**config.mk**
```make
export PLATFORM = asap7
export DESIGN_NAME = cpu_read_sequencer
export DESIGN_NICKNAME = d
export VERILOG_FILES = /design/src/rtl/cpu_read_sequencer.sv
export SDC_FILE = /design/constraint.sdc
export NUM_CORES = 1
export LEC_CHECK = 0
export BUFFER_PORTS_ARGS = -buffer_cell BUFx4_ASAP7_75t_R
export CAP_MARGIN = 20
export CORE_UTILIZATION = 53
export CORNER = TC
export CTS_CLUSTER_DIAMETER = 10
export DETAILED_ROUTE_END_ITERATION = 7
export PLACE_DENSITY = 0.79
export SLEW_MARGIN = 20
export SYNTH_ARGS = -nofsm -noshare
export SYNTH_HDL_FRONTEND = slang
export SYNTH_SLANG_ARGS = --single-unit
```
**constraint.sdc**
```tcl
# times in ps, capacitances in fF
create_clock -name pll0_250MHz -period 280 [get_ports pll0_250MHz]
set_input_delay 14 -clock pll0_250MHz [delete_from_list [all_inputs] [get_ports pll0_250MHz]]
set_output_delay 14 -clock pll0_250MHz [all_outputs]
set_load 10 [all_outputs]
```
**src/rtl/cpu_read_sequencer.sv**
```systemverilog
// Z80 data-in mux sequencer: jams JP RESET_VECTOR over the first three memory reads
// after reset or rejam, and stretches slow-device reads with wait states.
module cpu_read_sequencer #(
    parameter logic [15:0] RESET_VECTOR = 16'hF000,
    parameter int unsigned WAIT_CLKS    = 8
) (
    input  logic        pll0_250MHz,
    input  logic        reset,
    input  logic        z80_rd_n,
    input  logic        z80_mreq_n,
    input  logic        z80_iorq_n,
    input  logic        slowDev_cs,
    input  logic        rejam,
    output logic [15:0] rstAdr,
    output logic        reset_cs,
    output logic        c3En_cs,
    output logic        ladrEn_cs,
    output logic        hadrEn_cs,
    output logic        waitReq,
    output logic        jamDone
);

    localparam int unsigned CNT_W  = 8;
    localparam int unsigned SYNC_W = 2;

    typedef enum logic [1:0] {J_OP, J_LO, J_HI, RUN} jam_state_e;

    logic [SYNC_W-1:0] rd_sync_q,   rd_sync_d;
    logic [SYNC_W-1:0] mreq_sync_q, mreq_sync_d;
    logic [SYNC_W-1:0] iorq_sync_q, iorq_sync_d;

    logic              act_q,      act_d;
    logic              rd_start_q, rd_start_d;
    logic              rd_end_q,   rd_end_d;
    logic              rd_mem_q,   rd_mem_d;
    jam_state_e        state_q,    state_d;
    logic              jam_q,      jam_d;
    logic              pend_q,     pend_d;
    logic [CNT_W-1:0]  cnt_q,      cnt_d;
    logic              wait_q,     wait_d;
    logic              done_q,     done_d;
    logic              c3_q,       c3_d;
    logic              lo_q,       lo_d;
    logic              hi_q,       hi_d;
    logic              reset_cs_q, reset_cs_d;
    logic [15:0]       rst_adr_q,  rst_adr_d;

    logic mem_rd_c;
    logic io_rd_c;
    logic rd_act_c;
    logic rd_busy_c;
    logic jam_rd_c;

    // Synchronizers are left unreset so a read in flight across reset stays visible.
    always_ff @(posedge pll0_250MHz) begin
        rd_sync_q   <= rd_sync_d;
        mreq_sync_q <= mreq_sync_d;
        iorq_sync_q <= iorq_sync_d;
    end

    always_comb begin
        rd_sync_d   = {rd_sync_q[0],   z80_rd_n};
        mreq_sync_d = {mreq_sync_q[0], z80_mreq_n};
        iorq_sync_d = {iorq_sync_q[0], z80_iorq_n};

        mem_rd_c  = ~rd_sync_q[1] & ~mreq_sync_q[1];
        io_rd_c   = ~rd_sync_q[1] & ~iorq_sync_q[1];
        rd_act_c  = mem_rd_c | io_rd_c;
        rd_busy_c = rd_act_c | act_q;
        jam_rd_c  = rd_start_q & rd_mem_q & (state_q != RUN);

        act_d      = rd_act_c;
        rd_start_d = rd_act_c & ~act_q;
        rd_end_d   = ~rd_act_c & act_q;
        rd_mem_d   = mem_rd_c;

        state_d   = state_q;
        jam_d     = jam_q;
        pend_d    = pend_q;
        done_d    = 1'b0;
        cnt_d     = cnt_q;
        rst_adr_d = RESET_VECTOR;

        // Jam sequencing; rejam is only honoured once the sequence has finished.
        case (state_q)
            RUN: begin
                if (rejam) begin
                    pend_d = 1'b1;
                end
                if (pend_d && !rd_busy_c) begin
                    state_d = J_OP;
                    pend_d  = 1'b0;
                end
            end
            default: begin
                if (!jam_q && rd_start_q && rd_mem_q) begin
                    jam_d = 1'b1;
                end else if (jam_q && rd_end_q) begin
                    jam_d   = 1'b0;
                    done_d  = (state_q == J_HI);
                    state_d = (state_q == J_OP) ? J_LO :
                              (state_q == J_LO) ? J_HI : RUN;
                end
            end
        endcase

        // Wait-state counter; jammed reads never wait.
        if (rd_start_q && slowDev_cs && !jam_rd_c) begin
            cnt_d = CNT_W'(WAIT_CLKS);
        end else if (rd_end_q) begin
            cnt_d = '0;
        end else if (cnt_q != '0) begin
            cnt_d = cnt_q - CNT_W'(1);
        end

        wait_d     = (cnt_d != '0);
        c3_d       = jam_d && (state_d == J_OP);
        lo_d       = jam_d && (state_d == J_LO);
        hi_d       = jam_d && (state_d == J_HI);
        reset_cs_d = (state_d != RUN) || pend_d;
    end

    // Edge detect starts "busy" so a read spanning reset produces no fresh start.
    always_ff @(posedge pll0_250MHz) begin
        if (reset) begin
            act_q      <= 1'b1;
            rd_start_q <= 1'b0;
            rd_end_q   <= 1'b0;
            rd_mem_q   <= 1'b0;
            state_q    <= J_OP;
            jam_q      <= 1'b0;
            pend_q     <= 1'b0;
            cnt_q      <= '0;
            wait_q     <= 1'b0;
            done_q     <= 1'b0;
            c3_q       <= 1'b0;
            lo_q       <= 1'b0;
            hi_q       <= 1'b0;
            reset_cs_q <= 1'b1;
            rst_adr_q  <= RESET_VECTOR;
        end else begin
            act_q      <= act_d;
            rd_start_q <= rd_start_d;
            rd_end_q   <= rd_end_d;
            rd_mem_q   <= rd_mem_d;
            state_q    <= state_d;
            jam_q      <= jam_d;
            pend_q     <= pend_d;
            cnt_q      <= cnt_d;
            wait_q     <= wait_d;
            done_q     <= done_d;
            c3_q       <= c3_d;
            lo_q       <= lo_d;
            hi_q       <= hi_d;
            reset_cs_q <= reset_cs_d;
            rst_adr_q  <= rst_adr_d;
        end
    end

    assign rstAdr    = rst_adr_q;
    assign reset_cs  = reset_cs_q;
    assign c3En_cs   = c3_q;
    assign ladrEn_cs = lo_q;
    assign hadrEn_cs = hi_q;
    assign waitReq   = wait_q;
    assign jamDone   = done_q;

endmodule
```
==> results.cfg, run 1 <==
[worst_hold_path]
hold_path_depth = 4
hold_end = iorq_sync_q[0]
hold_path.class = primary input to flip-flop
hold_start = z80_iorq_n

[sta]
period_minus_slack_ps = 249
fmax_mhz = 4020
rsz0062_at_grt = false
maxSlewViolCount = 0
setup_viol = 0
worst_slack_ps = 30.9
hold_viol = 0
max-slew-margin-rel_pct = 80.8
clock_skew_ps = 5.88
fin_crit_sh_pct = 88.9
finalSetupTns_ps = 0
tightest_slew_ps = 61.3

[cells_and_area]
nets = 161
fillers = 162
layout_commonest_cell = DFFHQNx1
antenna_cells = 0
drive_gt1_share_pct = 34.6
final_cell_mix = 28 x DFFHQNx1, 17 x INVx1, 17 x BUFx2
synthToLayoutAreaGrowth_pct = 18.2
final_area_um2 = 19.7

[route]
drt-wirelength-per-cell_um = 1.26
drt-initial-drc-count = 10
via_count = 981
via_per_inst = 5.08
ant_nets = 0
dr.pass1.iters = 2
drc_errors = 0
wl_um = 244

[floorplan]
chipHeight_um = 7.61
die_area_um2 = 57.9
core_um2 = 30.0
start_util_pct = 55.6
boundaryPins = 29
rows = 20
die_x_um = 7.61

[grt]
grt.total_usage_pct = 5.25
grt_pass1_wl_um = 391
grt_pass1_vias = 986
grt_overflow = 0
grt_start_max_net_pins = 17

[cts]
cts.clk_slew.worst_paths_ps = 48
tritoncts = done
cts_buffers = 3
clk_latency_ps = 53
cts_setup_buffers = 0
htreeDepth = 1
clock_path_buffers = 2
cts_root_buf = BUFx2
cts.sinks = 28

[place]
post_dp_cell_area_um2 = 18.4
io_buffers = 12
dp_worst_setup_slack_ps = 52.8
dpl.hpwl_um = 183
gp_congestion = 0.482

[worst_setup_path]
crit_type = flip-flop to flip-flop
reg2reg_to = waitReq
reg2reg_depth = 5
reg2reg_from = state_q[0]
critPathRequiredTime_ps = 321
arrival_ps = 290
cp_max_fo = 6
start_kind = flip-flop
worst_setup_path_end_kind = flip-flop
regToRegSetupSlack_ps = 31

[logic_synthesis]
synthDistinctLibCells = 27
yosys_register_bits = 28
ys_warn_count = 1
synth_seq_area_share_pct = 48.9
syn-cell-area_um2 = 16.7
avgSynthCellArea_um2 = 0.132
synth_cells = 126

[pwr]
p_per_area_mw_per_mm2 = 17800
ir_worst_vdd_v = 0.00817
p_leak_uw = 0.0164
fin_total_pwr_uw = 352

[job]
cap_violations = 0

[status]
status = completed
registers in the layout (all words and copies together), names as in the netlist, 2 cells and up:
register     cells
cnt_q            8
iorq_sync_q      2
mreq_sync_q      2
rd_sync_q        2
state_q          2
critical path: stages (launching register included):
cell and delay, ps:
DFFHQNx1 84, NOR2x2 29, OA211x2 43, OR4x1 47, AOI21x1 14, BUFx2 19
power breakdown:
part	internal, uW	switching (uW)
logic	69.8	68.3
registers	146	20.0
clock network	12.7	35.1
Yosys cell counts:
master    count  share of area, %
OR4x1         4               2.4
AND4x1        3               1.8
INVx1        17               4.5
BUFx2        16               7.0
OA211x2       3               2.1
OR2x4         1              0.70
DFFHQNx1     28                49
TIELOx1       1              0.26
NOR3x1        2               1.9
AND2x2        5               2.6
OR3x1         1              0.52
AO21x1        2               1.0
OA21x2        7               4.3
XNOR2x2       1              0.96
NOR2x1       10               5.2
AND5x1        2               1.4
AND3x2        2               1.2
NAND2x1       5               2.6
XOR2x2        1              0.96
NOR2x2        1              0.87
AND3x1        4               2.1
BUFx4f        1              0.70
TIEHIx1       1              0.26
OA22x2        1              0.87
OR2x2         1              0.52
AOI21x1       5               3.5
OAI21x1       1              0.70
worst max-delay path by stage:
stage / startpoint / to / slack [ps] / cells after the start
after global routing: state_q[0] / waitReq / 24 / 5
after detailed placement: state_q[0] / cnt_q[7] / 53 / 4
after global placement: state_q[0] / waitReq / 58 / 4
final: state_q[0] / waitReq / 31 / 5
after CTS: state_q[0] / waitReq / 31 / 5
after floorplan: state_q[0] / waitReq / 62 / 4
timing repair:
| action | in CTS | in global routing |
|---|---|---|
| hold endpoints to repair | 9 | 1 |
| gates resized for setup | 0 | 0 |
| hold buffers | 13 | 1 |
| endpoints found under the setup margin | 0 | 0 |
metal layers:
metal | routed length, um | GRT usage, % | vias up
M2 | 84 | 8.97 | 489
M4 | 31 | 3.82 | 11
M1 | - | - | 431
M5 | 6 | 1.37 | 0
M3 | 121 | 11.5 | 50
M7 | 0 | 0 | -
M6 | 0 | 0 | 0
final cells by class:
class	count	area, um2	area share, %
Multi-Input combinational cell	62	6.42	32.5
Timing Repair Buffer	26	2.25	11.4
Tap cell	40	1.17	5.91
Inverter	17	0.744	3.77
Clock buffer	3	0.219	1.11
Clock inverter	1	0.0729	0.370
Tie cell	16	0.700	3.55
Sequential cell	28	8.16	41.4
kinds of logic (layout without fill, tap and decap cells):
logic type	count (synthesis)	in the layout	share of synthesized area, %
buffers and inverters	34	47	12.1
AND/OR/NAND/NOR	41	41	24.0
AO/OA/AOI/OAI	19	19	12.5
flip-flops	28	28	48.9
other	2	16	0.524
XOR/XNOR	2	2	1.92
metrics by stage:
step                hold slack [ps]  std cells  utilization (%)
floorplan                      3.39        140                -
global placement               27.0        175             61.3
detailed placement             27.0        175             61.3
CTS                           0.494        192             65.4
global route                   9.99        193             65.7
finish                         12.7        193             65.7
Power figures use the tool's default switching activity.
==> inputs of run 2 (changes only) <==
- clock period: 280 -> 270 ps (I/O delays scaled with it)
==> results.cfg, run 2 (synthesized netlist as in run 1, its figures left out) <==
[sta]
finalSetupTns_ps = 0
rsz0062_at_grt = false
fin_crit_sh_pct = 92.2
whs_ps = 12.3
maxSlewViolCount = 0
period_minus_slack_ps = 249
max-slew-margin-rel_pct = 80.8
clock_skew_ps = 5.82
fmax_mhz = 4020
tightest_slew_ps = 61.3
worst_slack_ps = 21.1
setup_viol = 0
hold_viol = 0

[worst_setup_path]
crit_type = flip-flop to flip-flop
reg2reg_to = waitReq
critPathRequiredTime_ps = 311
worst_setup_path_end_kind = flip-flop
start_kind = flip-flop
reg2reg_from = state_q[0]
regToRegSetupSlack_ps = 21
reg2reg_depth = 5
arrival_ps = 290
cp_max_fo = 6

[worst_hold_path]
hold_start = z80_iorq_n
hold_end = iorq_sync_q[0]
hold_path.class = primary input to flip-flop
hold_path_depth = 4

[route]
via_per_inst = 5.11
via_count = 987
wl_um = 244
ant_nets = 0
drt-initial-drc-count = 8
dr.pass1.iters = 2
drt-wirelength-per-cell_um = 1.26
drc_errors = 0

[cells_and_area]
instances_no_fill = 193
nets = 161
final_cell_mix = 28 x DFFHQNx1, 17 x INVx1, 17 x BUFx2
fillers = 162
antenna_cells = 0
largest_register_ffs = 8
synthToLayoutAreaGrowth_pct = 18.2
regMostFlops = cnt_q
layout_commonest_cell = DFFHQNx1
drive_gt1_share_pct = 34.6

[grt]
grt_pass1_wl_um = 393
grt.total_usage_pct = 5.27
grt_pass1_vias = 990
grt_start_max_net_pins = 17
grt_overflow = 0

[floorplan]
core_um2 = 30.0
chipHeight_um = 7.61
boundaryPins = 29
start_util_pct = 55.6
die_area_um2 = 57.9
die_x_um = 7.61
rows = 20

[cts]
cts.clk_slew.worst_paths_ps = 47
htreeDepth = 1
cts_resized = 0
cts.sinks = 28
cts_root_buf = BUFx2
tritoncts = done
clock_path_buffers = 2
cts_buffers = 3
cts_setup_buffers = 0
clk_latency_ps = 53

[place]
dp_worst_setup_slack_ps = 42.8
gp_congestion = 0.482
dpl.hpwl_um = 183
dp.cells = 175
io_buffers = 12

[job]
cap_violations = 0

[pwr]
p_leak_uw = 0.0164
ir_worst_vdd_v = 0.00848
p_per_area_mw_per_mm2 = 18500

[status]
status = completed
run 2: per-stage QoR:
| stage | utilization (%) | total power (uW) | cell area (um2) |
|---|---|---|---|
| final | 65.7 | 365 | 19.7 |
| after global routing | 65.7 | 374 | 19.7 |
| after CTS | 65.7 | 364 | 19.7 |
| after detailed placement | 61.3 | 314 | 18.4 |
| after global placement | 61.3 | 311 | 18.4 |
| after floorplan | - | 303 | 17.3 |
run 2: routing by layer:
metal | GRT usage [%] | vias to the layer above | wire (um)
M2 | 8.97 | 494 | 85
M7 | 0 | - | 0
M1 | - | 431 | -
M6 | 0 | 0 | 0
M5 | 1.52 | 0 | 7
M4 | 3.82 | 9 | 31
M3 | 11.5 | 53 | 120
run 2: area by class of cell:
| class | instances | area (um2) | share of cell area (%) |
|---|---|---|---|
| timing repair buffer | 26 | 2.25 | 11.4 |
| tie | 16 | 0.700 | 3.55 |
| clock inverter | 1 | 0.0729 | 0.370 |
| tap | 40 | 1.17 | 5.91 |
| clock buffer | 3 | 0.219 | 1.11 |
| sequential | 28 | 8.16 | 41.4 |
| multi-input combinational | 62 | 6.42 | 32.5 |
| inverter | 17 | 0.744 | 3.77 |
run 2: worst max-delay path by stage:
stage / start / endpoint / depth (start not counted)
final: state_q[0] / waitReq / 5
after global routing: state_q[0] / waitReq / 5
after CTS: state_q[0] / waitReq / 5
after detailed placement: state_q[0] / cnt_q[7] / 4
after global placement: state_q[0] / waitReq / 4
after floorplan: state_q[0] / waitReq / 4
run 2: report_power, final:
part / switching [uW] / internal [uW]
registers: 20.7 / 151
clock network: 36.3 / 13.2
logic: 70.8 / 72.4
total: 128 / 237
run 2: critical path, stage by stage, from the launching register on:
cell and delay, ps:
DFFHQNx1 84, NOR2x2 29, OA211x2 43, OR4x1 47, AOI21x1 14, BUFx2 19
run 2: repair_timing:
| item | in CTS | in global routing |
|---|---|---|
| hold buffers | 14 | 0 |
| setup endpoints to repair | 0 | 0 |
| endpoints found under the hold margin | 10 | 0 |
==> inputs of run 3 (changes only) <==
- CELL_PAD_IN_SITES_DETAIL_PLACEMENT: default -> 2
- CELL_PAD_IN_SITES_GLOBAL_PLACEMENT: default -> 2
- CORE_UTILIZATION: 53 -> 34
- PLACE_DENSITY: 0.79 -> default
- PLACE_DENSITY_LB_ADDON: default -> 0.1
- REMOVE_ABC_BUFFERS: default -> 1
==> results.cfg, run 3 (synthesized netlist as in run 1, its figures left out) <==
[cells_and_area]
layout_commonest_cell = DFFHQNx1
largest_register_ffs = 8
synthToLayoutAreaGrowth_pct = 20.2
fillers = 324
regMostFlops = cnt_q
antenna_cells = 0
final_cell_mix = 28 x DFFHQNx1, 17 x INVx1, 17 x BUFx2
utilization_pct = 42.7
drive_gt1_share_pct = 34.6
nets = 161

[worst_setup_path]
crit_family = flip-flops
arrival_ps = 288
crit_type = flip-flop to flip-flop
crit_cells = 5
crit_slowest_cell = DFFHQNx1
critical_path.cell_chain = NOR2x2 > OA211x2 > OR4x1 > AOI21x1 > BUFx2
worst_setup_path_end_kind = flip-flop
critPathMaxStageDelay_ps = 84
start_kind = flip-flop
cp_max_fo = 6
critPathRequiredTime_ps = 315
regToRegSetupSlack_ps = 27
critical_path_buf_inv_count = 1
reg2reg_depth = 5

[sta]
fin_crit_sh_pct = 90.1
rsz0062_at_grt = false
max-slew-margin-rel_pct = 80.8
tightest_slew_ps = 61.5
fmax_mhz = 4110
maxSlewViolCount = 0
period_minus_slack_ps = 243
finalSetupTns_ps = 0
hold_viol = 0
clock_skew_ps = 5.23
setup_viol = 0

[place]
dpl.hpwl_um = 213
io_buffers = 12
gp_congestion = 0.497

[cts]
clk_latency_ps = 52
cts_buffers = 3
cts_root_buf = BUFx2
clock_path_buffers = 2
htreeDepth = 1
cts.sinks = 28
cts_resized = 0
cts.clk_slew.worst_paths_ps = 47
tritoncts = done

[status]
status = completed

[floorplan]
die_area_um2 = 81.1
die_x_um = 9.01
start_util_pct = 35.5
rows = 25
chipHeight_um = 9.01
core_um2 = 47.0
boundaryPins = 29

[route]
drt-wirelength-per-cell_um = 1.37
dr.pass1.iters = 2
wl_um = 278
drc_errors = 0
ant_nets = 0
wl_m2_um = 107
via_per_inst = 4.91
drt-initial-drc-count = 14
highest_layer = M5
route.m3.wl_um = 133
via_count = 996
m4_length_um = 28

[worst_hold_path]
hold_path_depth = 4
hold_path.class = primary input to flip-flop

[grt]
grt_pass1_vias = 1091
grt_pass1_wl_um = 459
grt_start_max_net_pins = 16
grt.total_usage_pct = 4.51
grt_overflow = 0

[pwr]
ir_worst_vdd_v = 0.00281
p_leak_uw = 0.0164
p_per_area_mw_per_mm2 = 18400

[job]
cap_violations = 0
-- run 3: cell count changes in the layout (fill, tap and decap cells not counted), sizes merged --
cell / previous run / this run
BUF: 29 / 30
INV: 18 / 17
-- run 3: routing by layer --
layer,global-route usage [%],vias up
M7,0,-
M6,0,0
M5,1.47,0
M4,2.08,10
M3,9.63,39
M2,8.71,516
M1,-,431
-- run 3: worst register-to-register path, stage by stage, from the launching register on --
cell and delay [ps]:
DFFHQNx1 84, NOR2x2 30, OA211x2 44, OR4x1 47, AOI21x1 14, BUFx2 19
-- run 3: layout make-up --
cell class / instances / area (um2) / area share (%)
Inverter: 17 / 0.744 / 3.71
Tap cell: 50 / 1.46 / 7.27
Timing Repair Buffer: 26 / 2.25 / 11.2
Tie cell: 16 / 0.700 / 3.49
Sequential cell: 28 / 8.16 / 40.7
Multi-Input combinational cell: 62 / 6.42 / 32.0
Clock buffer: 4 / 0.335 / 1.67
-- run 3: power by group --
part | internal (uW) | switching (uW) | total [uW] | leakage (uW)
logic | 72.4 | 69.7 | 142 | 0.00984
clock network | 18.3 | 35.8 | 54.1 | 0.000341
registers | 151 | 20.7 | 172 | 0.00626
-- run 3: path summary, 6_finish.rpt --
kind	from	to
min	z80_mreq_n	mreq_sync_q[0]
max	state_q[0]	waitReq
min reg2reg	rd_sync_q[0]	rd_sync_q[1]
max reg2reg	state_q[0]	waitReq
-- run 3: what timing repair did --
item / in CTS / in global routing
hold buffers: 13 / 1
hold endpoints to repair: 9 / 1
setup buffers: 0 / 0
-- run 3: through the flow --
step | setup WS (ps) | hold slack [ps] | instance area, um2 | power (uW) | std cells
after floorplan | 52.5 | 2.89 | 16.0 | 298 | 123
after global placement | 46.4 | 26.5 | 18.7 | 314 | 185
after detailed placement | 41.7 | 26.5 | 18.7 | 315 | 185
after CTS | 25.5 | 1.29 | 20.0 | 370 | 202
after global routing | 17.0 | 11.5 | 20.1 | 381 | 203
final | 26.7 | 14.4 | 20.1 | 368 | 203
